## src/rtl/apple_gen_scan.sv

```systemverilog
// rtl/apple_gen_scan.sv - apple placer: LFSR start cell, raster scan of the occupancy map
module apple_gen_scan #(
    parameter int                COORD_W   = 6,
    parameter int                WIDTH     = 40,
    parameter int                HEIGHT    = 30,
    parameter int                NUM_EXCL  = 2,
    parameter int                LFSR_W    = 16,
    parameter logic [LFSR_W-1:0] LFSR_SEED = 16'hACE1
) (
    input  logic                         clk_25M,
    input  logic                         rst,
    input  logic                         req,
    input  logic [NUM_EXCL*COORD_W-1:0]  excl_x,
    input  logic [NUM_EXCL*COORD_W-1:0]  excl_y,
    output logic [COORD_W-1:0]           rd_x,
    output logic [COORD_W-1:0]           rd_y,
    input  logic                         rd_data,
    output logic                         busy,
    output logic                         done,
    output logic                         fail,
    output logic [COORD_W-1:0]           apple_x,
    output logic [COORD_W-1:0]           apple_y
);
    localparam int CELLS = WIDTH * HEIGHT;
    localparam int CNT_W = $clog2(CELLS + 1);
    localparam logic [CNT_W-1:0]   CELLS_C = CNT_W'(CELLS);
    localparam logic [CNT_W-1:0]   LAST_C  = CNT_W'(CELLS - 1);
    localparam logic [COORD_W-1:0] X_LAST  = COORD_W'(WIDTH - 1);
    localparam logic [COORD_W-1:0] Y_LAST  = COORD_W'(HEIGHT - 1);
    // Right-shifting Galois feedback masks for maximal-length sequences
    localparam logic [63:0] TAPS64 = (LFSR_W == 12) ? 64'h0000_0E08 :
                                     (LFSR_W == 20) ? 64'h0009_0000 :
                                     (LFSR_W == 24) ? 64'h00E1_0000 :
                                     (LFSR_W == 32) ? 64'hA300_0000 : 64'h0000_B400;
    localparam logic [LFSR_W-1:0] TAPS = TAPS64[LFSR_W-1:0];

    typedef enum logic [1:0] {S_IDLE, S_SCAN, S_DONE} state_t;

    state_t              r_state;
    logic [LFSR_W-1:0]   r_lfsr;
    logic [COORD_W-1:0]  r_rd_x, r_rd_y;
    logic [COORD_W-1:0]  r_d_x, r_d_y;
    logic                r_d_vld, r_rd_new;
    logic [CNT_W-1:0]    r_issued, r_checked;
    logic                r_busy, r_done, r_fail;
    logic [COORD_W-1:0]  r_apple_x, r_apple_y;

    logic [COORD_W-1:0]  w_sx_raw, w_sy_raw, w_sx, w_sy;
    logic [COORD_W-1:0]  w_nx, w_ny;
    logic                w_excl, w_hit;

    always_comb begin
        w_sx_raw = r_lfsr[COORD_W-1:0];
        w_sy_raw = r_lfsr[2*COORD_W-1:COORD_W];
        w_sx = ({1'b0, w_sx_raw} >= (COORD_W+1)'(WIDTH))  ? w_sx_raw - COORD_W'(WIDTH)  : w_sx_raw;
        w_sy = ({1'b0, w_sy_raw} >= (COORD_W+1)'(HEIGHT)) ? w_sy_raw - COORD_W'(HEIGHT) : w_sy_raw;
    end

    always_comb begin
        w_nx = r_rd_x + COORD_W'(1);
        w_ny = r_rd_y;
        if (r_rd_x == X_LAST) begin
            w_nx = '0;
            w_ny = (r_rd_y == Y_LAST) ? '0 : r_rd_y + COORD_W'(1);
        end
    end

    // Exclusion needs both coordinates of the same entry to match
    always_comb begin
        w_excl = 1'b0;
        for (int i = 0; i < NUM_EXCL; i++) begin
            if (excl_x[i*COORD_W +: COORD_W] == r_d_x && excl_y[i*COORD_W +: COORD_W] == r_d_y)
                w_excl = 1'b1;
        end
        w_hit = r_d_vld && !rd_data && !w_excl;
    end

    always_ff @(posedge clk_25M) begin
        if (!rst) begin
            r_state   <= S_IDLE;
            r_lfsr    <= LFSR_SEED;
            r_rd_x    <= '0;
            r_rd_y    <= '0;
            r_d_x     <= '0;
            r_d_y     <= '0;
            r_d_vld   <= 1'b0;
            r_rd_new  <= 1'b0;
            r_issued  <= '0;
            r_checked <= '0;
            r_busy    <= 1'b0;
            r_done    <= 1'b0;
            r_fail    <= 1'b0;
            r_apple_x <= '0;
            r_apple_y <= '0;
        end else begin
            r_lfsr <= {1'b0, r_lfsr[LFSR_W-1:1]} ^ (r_lfsr[0] ? TAPS : '0);
            case (r_state)
                S_IDLE: begin
                    if (req) begin
                        r_rd_x    <= w_sx;
                        r_rd_y    <= w_sy;
                        r_issued  <= CNT_W'(1);
                        r_checked <= '0;
                        r_rd_new  <= 1'b1;
                        r_d_vld   <= 1'b0;
                        r_busy    <= 1'b1;
                        r_state   <= S_SCAN;
                    end
                end
                S_SCAN: begin
                    // rd_data now answers the address issued last cycle; move it to the check stage
                    r_d_x   <= r_rd_x;
                    r_d_y   <= r_rd_y;
                    r_d_vld <= r_rd_new;
                    if (r_issued < CELLS_C) begin
                        r_rd_x   <= w_nx;
                        r_rd_y   <= w_ny;
                        r_issued <= r_issued + CNT_W'(1);
                        r_rd_new <= 1'b1;
                    end else begin
                        r_rd_new <= 1'b0;
                    end
                    if (r_d_vld) begin
                        r_checked <= r_checked + CNT_W'(1);
                        if (w_hit) begin
                            r_apple_x <= r_d_x;
                            r_apple_y <= r_d_y;
                            r_done    <= 1'b1;
                            r_state   <= S_DONE;
                        end else if (r_checked == LAST_C) begin
                            r_fail  <= 1'b1;
                            r_done  <= 1'b1;
                            r_state <= S_DONE;
                        end
                    end
                end
                S_DONE: begin
                    r_done  <= 1'b0;
                    r_fail  <= 1'b0;
                    r_busy  <= 1'b0;
                    r_state <= S_IDLE;
                end
                default: r_state <= S_IDLE;
            endcase
        end
    end

    assign rd_x    = r_rd_x;
    assign rd_y    = r_rd_y;
    assign busy    = r_busy;
    assign done    = r_done;
    assign fail    = r_fail;
    assign apple_x = r_apple_x;
    assign apple_y = r_apple_y;
endmodule

```

## config.mk

```make
export PLATFORM = ihp-sg13g2
export DESIGN_NAME = apple_gen_scan
export DESIGN_NICKNAME = d
export VERILOG_FILES = /design/src/rtl/apple_gen_scan.sv
export SDC_FILE = /design/constraint.sdc
export NUM_CORES = 1
export LEC_CHECK = 0
export BUFFER_PORTS_ARGS = -buffer_cell sg13g2_buf_4
export CAP_MARGIN = 0
export CORE_ASPECT_RATIO = 0.9
export CORE_MARGIN = 17
export CORE_UTILIZATION = 53
export CTS_BUF_LIST = sg13g2_buf_2 sg13g2_buf_4 sg13g2_buf_8
export DETAILED_ROUTE_END_ITERATION = 8
export PLACE_DENSITY = 0.76
export SLEW_MARGIN = 20
export SYNTH_ARGS = -nofsm -noshare
export SYNTH_HDL_FRONTEND = slang
export SYNTH_SLANG_ARGS = --single-unit
```

## constraint.sdc

```tcl
create_clock -name clk_25M -period 1.8 [get_ports clk_25M]
set_input_delay 0.27 -clock clk_25M [delete_from_list [all_inputs] [get_ports clk_25M]]
set_output_delay 0.27 -clock clk_25M [all_outputs]
set_load 0.02 [all_outputs]
```

Word-level counts from Yosys, hierarchy flattened
Cells that the tools add are included.
{"block": "totals", "ff_bits": 81, "out_inout_bits": 27, "word_cells": 98}
{"block": "classes", "n_addsub": 6, "order_cmp": 3, "n_eq_ne": 16, "mux": 38, "n_bitwise": 1, "reduce_logical": 19}
{"operator": "6-bit two-way mux", "count": 9}
{"operator": "11-bit two-way mux", "count": 4}
{"operator": "11-bit case mux with 2 select lines", "count": 2}
{"operator": "6-bit equality test", "count": 4}
{"operator": "6-bit case mux with 2 select lines", "count": 2}
{"operator": "11-bit by 1-bit adder with 11-bit output, second input constant", "count": 2}
{"operator": "16-bit two-way mux", "count": 1}
{"operator": "15-bit by 16-bit XOR with 16-bit output", "count": 1}
{"operator": "3-bit AND reduction", "count": 5}
{"operator": "6-bit by 1-bit adder with 6-bit output, second input constant", "count": 2}
{"operator": "2-bit inequality test, second input constant", "count": 6}
{"operator": "11-bit equality test, second input constant", "count": 1}
{"operator": "11-bit < comparator, second input constant", "count": 1}
{"operator": "1-bit two-way mux", "count": 10}
{"operator": "1-bit case mux with 2 select lines", "count": 5}
{"operator": "2-bit two-way mux", "count": 4}
{"operator": "4-bit AND reduction", "count": 2}
{"operator": "6-bit by 5-bit equality test with 1-bit output, second input constant", "count": 1}
{"operator": "6-bit equality test, second input constant", "count": 1}
{"operator": "6-bit by 5-bit >= comparator with 1-bit output, second input constant", "count": 1}
{"operator": "6-bit >= comparator, second input constant", "count": 1}
{"operator": "2-bit nonzero test", "count": 3}
{"operator": "6-bit by 5-bit subtractor with 6-bit output, second input constant", "count": 1}
{"operator": "6-bit subtractor, second input constant", "count": 1}
{"operator": "other kinds (8)", "count": 13}

Depth between registers and ports, before layout
Gate-level depths: netlist of run 1.
{"block": "depth", "ltp_word": 9, "depth_mapped": 8, "ltp_nobuf": 6}

Worst setup path after synthesis of run 1
Ideal clock, no wire load.
{"block": "synth_path", "path_type": "register to register", "from": "reg r_rd_x[1], in the netlist rd_x[1]", "to": "reg r_rd_y[0], in the netlist rd_y[0]", "setup_ns": 0.138, "t_arrival_ns": 1.031, "t_required_ns": 1.662, "slack_ns": 0.631, "path_stages_with_launch": 8, "synth_period_minus_slack_ns": 1.169, "path_cell_list": "dfrbpq_1 and3_1 buf_2 and4_1 a21o_1 buf_8 o21ai_1 a221oi_1"}
{"block": "synth_between", "elab_chain_cells": 3}
{"item": "start: declaration", "line_no": "41", "rtl": "logic [COORD_W-1:0] r_rd_x, r_rd_y;"}
{"item": "start signal: assignment", "line_no": "100", "rtl": "r_rd_x <= w_sx;"}
{"item": "start signal: assignment", "line_no": "116", "rtl": "r_rd_x <= w_nx;"}
{"item": "6-bit equality test", "line_no": "62", "rtl": "if (r_rd_x == X_LAST) begin"}
{"item": "2-bit inequality test (no source line)"}
{"item": "4-bit AND reduction (no source line)"}
{"item": "end signal: assignment", "line_no": "101", "rtl": "r_rd_y <= w_sy;"}
{"item": "end signal: assignment", "line_no": "117", "rtl": "r_rd_y <= w_ny;"}
{"item": "end: declaration", "line_no": "41"}
Every way passes these cells.
A chain may end at the register's enable or synchronous reset.

Worst setup path after layout of run 1
{"block": "layout_path", "from": "reg r_d_y[5]", "to": "reg r_fail, in the netlist fail"}
{"block": "layout_between", "elab_chain_cells": 8, "word_cells_on_any_way": 10, "cone_classes": "eq/ne: 3; mux: 2; reduce/logical: 5"}
{"item": "start: declaration", "line_no": "42", "rtl": "logic [COORD_W-1:0] r_d_x, r_d_y;"}
{"item": "start signal: assignment", "line_no": "113", "rtl": "r_d_y <= r_rd_y;"}
{"item": "6-bit equality test", "line_no": "72", "rtl": "if (excl_x[i*COORD_W +: COORD_W] == r_d_x && excl_y[i*COORD_W +: COORD_W] == r_d_y)"}
{"item": "1-bit logical AND", "line_no": "72"}
{"item": "1-bit two-way mux", "line_no": "72"}
{"item": "1-bit two-way mux *", "line_no": "72"}
{"item": "1-bit zero test *", "line_no": "75", "rtl": "w_hit = r_d_vld && !rd_data && !w_excl;"}
{"item": "1-bit logical AND *", "line_no": "75"}
{"item": "2-bit inequality test (no source line) *"}
{"item": "4-bit AND reduction (no source line) *"}
{"item": "end signal: assignment", "line_no": "92", "rtl": "r_fail <= 1'b0;"}
{"item": "end signal: assignment", "line_no": "131", "rtl": "r_fail <= 1'b1;"}
{"item": "end signal: assignment", "line_no": "139", "rtl": "r_fail <= 1'b0;"}
{"item": "end: declaration", "line_no": "45", "rtl": "logic r_busy, r_done, r_fail;"}
Every way passes the cells marked *; elsewhere a longest branch is shown, timed or not.

==> results.cfg, run 1 <==
[run_status]
status = finished, violations left
violations = max-fanout violations

[drt]
via_per_inst = 5.48
avgRoutedWirePerCell_microns = 20.7
metal4_length_microns = 470
wl_metal2_microns = 6840
vias = 3437
wl_microns = 13000
dr.first_iter.drc_count = 225
drt_drc_violations_left = 0
first_pass_iters = 4
postRouteAntennaNets = 0
wl_metal3_microns = 5640

[global_routing]
grt_use_metal3_pct = 12.2
grt_pass1_vias = 3493
antenna_found_initial = 0
grtUsagemetal4_pct = 0
grt_pass1_wl_microns = 21400
grt.busiest_layer = Metal2
grt_overflow = 0
grt_util_metal2_pct = 19.6
grt_max_degree = 17
grt.total_usage_pct = 7.72

[synth]
synth.mux.area_fraction_pct = 0
synth_warnings = 1
synth_flop_cell = dfrbpq_1
synth.avg_cell_area_sq_um = 16.6
ys_seq_elements = 81
synth_compound_gate_area_share_pct = 11.6
synth.cell_area_sq_mm = 0.00769
syn_inst = 463
synthDistinctLibCells = 31
seq_area_frac_synth_pct = 51.6
synth_xor_area_share_pct = 8.68
synth-simple-area-share_pct = 22.6
synth_area_leader_cell = dfrbpq_1
synth_top_area_share_pct = 51.6
synth_area_leaders = dfrbpq_1 52%, xor2_1 7.0%, nand2_1 5.8%
synth_comb_area_leader = simple AND/OR/NAND/NOR gates

[timing]
period_needed_ps = 1410
fmaxAchievable_mhz = 709
worst_pin_slew_ps = 304
rsz0062_at_grt = no
maxSlewViolCount = 0
finClkSkew_ps = 14.5
final_hold_viol_count = 0
slew-limit-headroom_pct = 87.9
setup_viol = 0
finalSetupTns_ps = 0
drv_fanout = 1
period_share_pct = 78.4

[min_path]
hp-start = rst
min_path_type = in2reg
holdPathEnd = apple_x[5]
hold_depth = 3

[floorplan]
die_area_sq_mm = 0.0239
die_width_microns = 161
initial_core_util_pct = 55.4
die_height_microns = 148
ioPinCount = 55
tap_cells = 0
rows = 29
coreArea_sq_mm = 0.0139

[clock_network]
cts_tree = built
post-cts-setup-buffers = 0
cts.sinks = 81
htreeDepth = 4
numCtsBuffers = 17
cts-root-buf = buf_4
clk_pin_slew_worst_paths_ps = 40
cts_hold_buf = 0
clock_path_buffers = 2
clkLatencyLatePin_ps = 340
cts-resized-gates = 0

[setup_path]
timing.rr.end = fail
r2r_slack_ps = 390
path_common_cell = nand3_1
crit_type = reg2reg
end_kind = register
cp_max_fo = 7
start_kind = register
path_buf_inv = 1
slowest_delay_ps = 240
slowest_stage = dfrbpq_1
path_cells = xor2_1, nor4_1, nand3_1, nand3_1, buf_1, nor2b_1, a21o_1
cp_top_family = simple AND/OR/NAND/NOR gates
required_ps = 2010
r2r-start = r_d_y[5]
arrival_ps = 1620
reg2regPathDepth = 7

[finish]
antennaDiodeCount = 0
finalInstanceArea_sq_mm = 0.00940
area_growth_pct = 22.1
drive_gt1_share_pct = 13.1
nets = 642

[placement]
placed_area_sq_mm = 0.00893
gp_congestion = 0.471
port_buffers = 54
hpwl_microns = 10200

[flow_run]
cap_viol_max_count = 0

[power_and_ir_drop]
p_leak_nw = 331
max-vdd-ir-drop_uv = 6990
power_density_mw_per_mm2 = 430
[placed cells by master, fill, tap and decap left out, drive strengths merged]
cell	netlist	final
nor3	9	9
dfrbpq	81	81
a21o	6	6
xor2	37	37
inv	14	29
a21oi	34	34
o21ai	40	40
nand3	26	26
tiehi	1	81
xnor2	9	9
nand2	63	63
a22oi	6	6
a221oi	4	4
nand4	6	6
and3	4	4
buf	30	99
nor2b	4	4
nand3b	2	2
and4	8	8
and2	17	17
nor2	40	40
nor4	7	7
nand2b	15	15
[flip-flops by register name, indices dropped and copies added (netlist names)]
register / cells
r_lfsr: 16
r_checked: 11
r_issued: 11
apple_x: 6
apple_y: 6
r_d_x: 6
r_d_y: 6
rd_x: 6
rd_y: 6
r_state: 2
busy: 1
done: 1
fail: 1
r_d_vld: 1
r_rd_new: 1
[stage by stage]
step	std cells	setup WS [ps]	power [mW]	hold slack, ps	util, %
after global routing	627	234	4.19	115	67.7
after CTS	627	384	4.06	114	67.7
after detailed placement	595	330	2.88	258	64.3
after floorplan	543	631	2.77	249	-
final	627	389	4.04	131	67.7
after global placement	595	407	2.87	254	64.3
[final cells by class]
cell class	count	area, sq um
flip-flops and latches	81	3970
repair buffers	82	992
clock inverters	15	81.6
tie cells	81	588
inverters	14	78.0
clock buffers	17	392
fillers	680	4490
multi-input cells	337	3300
[logic make-up (layout without fill, tap and decap cells)]
group | after synthesis | count (layout)
buffers and inverters | 44 | 128
other | 1 | 81
AND/OR/NAND/NOR | 201 | 201
flip-flops | 81 | 81
AO/OA/AOI/OAI | 90 | 90
XOR/XNOR | 46 | 46
[worst register-to-register path: stages (launching register included)]
cell      delay, ps
dfrbpq_1        240
xor2_1          130
nor4_1          170
nand3_1         180
nand3_1         170
buf_1           170
nor2b_1         140
a21o_1           90
[power breakdown]
part	internal, mW	switching [mW]
registers	2.50	0.0481
clock network	0.696	0.488
logic	0.135	0.177
[synthesized netlist by cell type, types with 5 or more instances]
master	n
a22oi_1	6
buf_4	5
nor3_1	9
inv_1	13
buf_1	16
xnor2_1	9
and4_1	8
nand4_1	6
o21ai_1	40
a21o_1	6
a21oi_1	30
nand2_1	62
nor2_1	39
nand3_1	26
dfrbpq_1	81
nand2b_1	14
and2_1	17
nor4_1	7
xor2_1	37
buf_8	5
[worst max-delay path by stage]
stage	start	endpoint	slack [ps]	cells past startpoint
final	r_d_y[5]	fail	390	7
after global routing	r_d_y[5]	fail	230	7
after CTS	r_d_y[5]	fail	380	7
after detailed placement	excl_y[7]	fail	330	8
after global placement	excl_y[7]	fail	410	8
after floorplan	rd_x[1]	rd_y[0]	630	7
[layer usage]
layer,vias up,share of wire (%)
Metal5,-,0.12
Metal4,4,3.6
Metal3,80,44
Metal2,1491,53
Metal1,1862,-
Power figures use the tool's default switching activity.
==> inputs of run 2 (changes only) <==
--- a/config.mk
+++ b/config.mk
@@ -5,6 +5,7 @@
 export SDC_FILE = /design/constraint.sdc
 export NUM_CORES = 1
 export LEC_CHECK = 0
+export ABC_AREA = 1
 export BUFFER_PORTS_ARGS = -buffer_cell sg13g2_buf_4
 export CAP_MARGIN = 0
 export CORE_ASPECT_RATIO = 0.9
==> constraint.sdc (replaced) <==
create_clock -name clk_25M -period 1.3 [get_ports clk_25M]
set_input_delay 0.195 -clock clk_25M [delete_from_list [all_inputs] [get_ports clk_25M]]
set_output_delay 0.195 -clock clk_25M [all_outputs]
set_load 0.02 [all_outputs]
==> results.cfg, run 2 <==
[power_and_ir_drop]
p_leak_nw = 302
max-vdd-ir-drop_uv = 16000
power_density_mw_per_mm2 = 618

[floorplan]
die_height_microns = 146
die_area_sq_mm = 0.0233
initial_core_util_pct = 54.6
die_width_microns = 159
rows = 29
tap_cells = 0
coreArea_sq_mm = 0.0136
ioPinCount = 55

[timing]
maxSlewViolCount = 0
worst_pin_slew_ps = 196
final_hold_viol_count = 0
finClkSkew_ps = 3.33
period_share_pct = 93.5
period_needed_ps = 1220
rsz0062_at_grt = yes
fmaxAchievable_mhz = 822
setup_viol = 0
final.setup.worst_slack_ps = 84.0
slew-limit-headroom_pct = 92.2
drv_fanout = 1

[drt]
first_pass_iters = 4
drt_drc_violations_left = 0
vias = 3542
via_per_inst = 5.16
wl_microns = 13300
dr.first_iter.drc_count = 147
avgRoutedWirePerCell_microns = 19.4
postRouteAntennaNets = 0

[synth]
synth_warnings = 1
synth_top_area_share_pct = 53.3
seq_area_frac_synth_pct = 53.3
synth_flop_cell = dfrbpq_1
synthDistinctLibCells = 28
synth.avg_cell_area_sq_um = 15.2
syn_inst = 490
synth.cell_area_sq_mm = 0.00745
synth_area_leader_cell = dfrbpq_1
ys_top_cells_by_count = 81 x dfrbpq_1, 81 x nor2_1, 57 x nand2_1
synth_area_leaders = dfrbpq_1 53%, nor2_1 7.9%, nand2_1 5.6%
ys_seq_elements = 81

[finish]
layout.cells.most_common = tiehi
nets = 701
area_growth_pct = 28.3
reg_top3 = r_lfsr (16), r_checked (11), r_issued (11)
final_cell_mix = 81 x tiehi, 78 x nor2_1, 76 x dfrbpq_1, 65 x inv_1, 56 x buf_4
drive_gt1_share_pct = 14.7
largest_register = r_lfsr
largest_reg_flops = 16
antennaDiodeCount = 0
fin_cells = 686
fill_cells = 692

[min_path]
min_path_type = in2reg
hp-start = req

[clock_network]
cts.sinks = 81
clk_pin_slew_worst_paths_ps = 40
clkLatencyLatePin_ps = 340
clock_path_buffers = 2
cts_tree = built
numCtsBuffers = 17
htreeDepth = 4
cts-root-buf = buf_4

[placement]
dp.cells = 641
port_buffers = 54
gp_congestion = 0.537
hpwl_microns = 10500
dpl_worst_slack_ps = -21.0

[setup_path]
start_kind = register
required_ps = 1510
cp_max_fo = 6
r2r-start = r_state[1]
end_kind = register
crit_path_start = r_state[1]
crit_type = reg2reg
arrival_ps = 1430

[global_routing]
antenna_found_initial = 0
grt_pass1_vias = 3609
grt_pass1_wl_microns = 21700
grt_overflow = 0
grt.total_usage_pct = 8.08
grt_max_degree = 17

[run_status]
status = finished, violations left
violations = max-fanout violations

[flow_run]
cap_viol_max_count = 0
-- run 2: cell count changes after synthesis, sizes merged, moves of 14 or more --
cell / previous run / this run
nor3: 9 / 25
xnor2: 9 / 26
nor2: 40 / 83
and2: 17 / 3
inv: 14 / 54
xor2: 37 / 5
-- run 2: area by class of cell --
cell class | count | area, sq um | share of cell area, %
inverter | 54 | 305 | 3.19
clock inverter | 15 | 81.6 | 0.855
tie | 81 | 588 | 6.16
clock buffer | 17 | 392 | 4.10
sequential | 81 | 3980 | 41.6
timing repair buffer | 102 | 1150 | 12.1
multi-input combinational | 336 | 3060 | 32.0
-- run 2: critical path: stages (launching register included) --
cell and delay (ps):
dfrbpq_2 200, inv_4 40, nand2_2 90, nor2_2 90
inv_2 40, nand2_2 30, nand3_1 110, nor3_2 130
buf_2 110, and2_1 100, o21ai_1 70, nor2b_1 80
-- run 2: power breakdown --
group          total (mW)  switching [mW]  internal [mW]
sequential           3.62          0.0882           3.53
clock                1.64           0.680          0.963
combinational       0.633           0.361          0.272
total                5.90            1.13           4.77
-- run 2: worst paths after layout --
kind	slack (ps)	end	depth (start not counted)
worst max-delay path	80	r_checked[9]	11
worst max register to register	80	r_checked[9]	11
worst min-delay path	70	busy	3
worst min register to register	270	r_lfsr[2]	2
-- run 2: stage by stage --
stage / power (mW) / util, % / setup TNS, ps / hold slack (ps) / area [sq um]
CTS: 5.92 / 68.9 / 0 / 56.8 / 9390
floorplan: 4.02 / - / 0 / 241 / 8030
global route: 6.13 / 70.1 / -153 / 39.8 / 9550
global placement: 4.25 / 65.4 / 0 / 250 / 8910
detailed placement: 4.27 / 65.4 / -25.3 / 256 / 8910
finish: 5.90 / 70.1 / 0 / 67.3 / 9550
-- run 2: logic make-up (layout without fill, tap and decap cells) --
kind of cell,Yosys count,after routing,synth area share [%]
flops,81,81,53.3
compound gates,83,83,10.4
other cells,1,81,0.0975
xor+xnor,31,31,6.04
buf+inv,72,188,6.12
simple gates,222,222,24.1
-- run 2: what timing repair did --
action | in CTS | in global routing
setup buffers | 0 | 13
hold buffers | 0 | 0
endpoints found under the hold margin | 0 | 0
setup endpoints to repair | 5 | 31
pin swaps | 0 | 9
resized for setup | 2 | 18
-- run 2: layer usage --
metal	vias to the layer above	global-route usage [%]	routed length, microns
Metal5	-	0	0
Metal2	1555	19.4	6740
Metal4	0	0.0986	354
Metal3	50	13.6	6180
Metal1	1937	-	-
==> inputs of run 3 (changes only) <==
--- a/config.mk
+++ b/config.mk
@@ -13,7 +13,7 @@
 export CORE_UTILIZATION = 53
 export CTS_BUF_LIST = sg13g2_buf_2 sg13g2_buf_4 sg13g2_buf_8
 export DETAILED_ROUTE_END_ITERATION = 8
-export PLACE_DENSITY = 0.76
+export PLACE_DENSITY = 0.84
 export SLEW_MARGIN = 20
 export SYNTH_ARGS = -nofsm -noshare
 export SYNTH_HDL_FRONTEND = slang
==> results.cfg, run 3 (same netlist as run 2, synthesis figures left out) <==
[timing]
maxSlewViolCount = 0
final_hold_viol_count = 0
slew-limit-headroom_pct = 92.2
period_needed_ps = 1240
final.setup.worst_slack_ps = 64.1
setup_viol = 0
finClkSkew_ps = 5.54
drv_fanout = 1
rsz0062_at_grt = yes
worst_pin_slew_ps = 196
fmaxAchievable_mhz = 809
period_share_pct = 95.1

[clock_network]
clock_path_buffers = 2
numCtsBuffers = 17
clkLatencyLatePin_ps = 340
htreeDepth = 4
cts_tree = built
cts.sinks = 81
clk_pin_slew_worst_paths_ps = 30
cts-root-buf = buf_4

[global_routing]
antenna_found_initial = 0
grt_pass1_vias = 3625
grt.total_usage_pct = 8.20
grt_max_degree = 17
grt_pass1_wl_microns = 22000
grt_overflow = 0

[power_and_ir_drop]
p_int_mw = 4.77
p_leak_nw = 312
max-vdd-ir-drop_uv = 9860
power_density_mw_per_mm2 = 616
power.share.clock_pct = 27.7
combPwrFrac_pct = 10.7
swShare_pct = 19.3
p_sw_mw = 1.14
seqPwrFrac_pct = 61.5

[drt]
via_per_inst = 5.21
wl_metal2_microns = 7320
avgRoutedWirePerCell_microns = 20.1
vias = 3583
wl_microns = 13800
dr.first_iter.drc_count = 149
postRouteAntennaNets = 0
metal4_length_microns = 421
wl_metal3_microns = 6060
first_pass_iters = 4
drt_drc_violations_left = 0

[floorplan]
rows = 29
coreArea_sq_mm = 0.0136
die_height_microns = 146
ioPinCount = 55
die_area_sq_mm = 0.0233
initial_core_util_pct = 54.6
die_width_microns = 159
tap_cells = 0

[placement]
gp_congestion = 0.555
port_buffers = 54
dp.cells = 639
hpwl_microns = 10900
dpl_worst_slack_ps = 36.2

[finish]
fin_cells = 688
ff_latch_area_sq_mm = 0.00399
nets = 703
reg_top3 = r_lfsr (16), r_checked (11), r_issued (11)
final_cell_mix = 81 x tiehi, 78 x nor2_1, 70 x dfrbpq_1, 64 x inv_1, 57 x buf_4
layout.cells.most_common = tiehi
drive_gt1_share_pct = 16.0
fill_cells = 639
antennaDiodeCount = 0
largest_register = r_lfsr
multi_input_area_sq_mm = 0.00306
largest_reg_flops = 16
area_growth_pct = 29.0

[run_status]
status = finished, violations left
violations = max-fanout violations

[flow_run]
cap_viol_max_count = 0

[setup_path]
cp_max_fo = 5
path_buf_inv = 2
arrival_ps = 1450
required_ps = 1510
end_kind = register
crit_type = reg2reg
start_kind = register
path_cells = inv_4, nand2_2, nor2_2, inv_2, nand2_2, nand3_1, nor3_2, nand3_1, xnor2_1, nor2_1
slowest_delay_ps = 190
cp_top_family = simple AND/OR/NAND/NOR gates
slowest_stage = dfrbpq_2

[min_path]
min_path_type = in2reg
==> run 3: cell types whose count changed in the layout (fill, tap and decap cells not counted), sizes merged <==
cell and change:
buf +2
==> run 3: layout make-up <==
type	count	area share (%)
clock buffer	17	4.08
clock inverter	15	0.850
inverter	54	3.19
multi-input combinational	336	31.9
sequential	81	41.5
tie	81	6.12
timing repair buffer	104	12.3
==> run 3: per-layer routing <==
layer | vias up | share of wire [%] | GRT usage (%)
Metal1 | 1935 | - | -
Metal2 | 1569 | 53 | 20.5
Metal3 | 79 | 44 | 13.2
Metal4 | 0 | 3.1 | 0.0789
Metal5 | - | 0 | 0
==> run 3: path summary, 6_finish.rpt <==
check | from | to | slack [ps] | cells past startpoint
max | r_state[1] | r_checked[10] | 60 | 10
min | rst | rd_y[5] | 50 | 3
max reg2reg | r_state[1] | r_checked[10] | 60 | 10
min reg2reg | r_lfsr[15] | r_lfsr[14] | 260 | 2
==> run 3: worst reg2reg max path: stages, from the launching register on <==
cell and delay, ps:
dfrbpq_2 190, inv_4 40, nand2_2 90, nor2_2 90
inv_2 40, nand2_2 40, nand3_1 110, nor3_2 170
nand3_1 150, xnor2_1 130, nor2_1 60
==> run 3: stage by stage <==
step / hold slack [ps] / area [sq um] / total power [mW] / utilization [%] / TNS [ps]
after floorplan: 241 / 8030 / 4.02 / - / 0
after global placement: 246 / 8930 / 4.24 / 65.5 / 0
after detailed placement: 251 / 8930 / 4.27 / 65.5 / 0
after CTS: 32.2 / 9400 / 5.92 / 69.0 / 0
after global routing: 30.1 / 9610 / 6.14 / 70.5 / -165
final: 45.6 / 9610 / 5.91 / 70.5 / 0
==> run 3: power groups by stage <==
stage	combinational [mW]	sequential, mW	clock, mW
floorplan	0.353	3.67	0
global placement	0.585	3.66	0
detailed placement	0.608	3.67	0
CTS	0.613	3.63	1.67
global route	0.704	3.65	1.79
finish	0.633	3.64	1.64
==> run 3: repair_timing <==
| action | 4_1_cts | 5_1_grt |
|---|---|---|
| setup buffers | 0 | 17 |
| hold buffers | 0 | 0 |
| resized for setup | 0 | 27 |
| setup endpoints to repair | 0 | 34 |
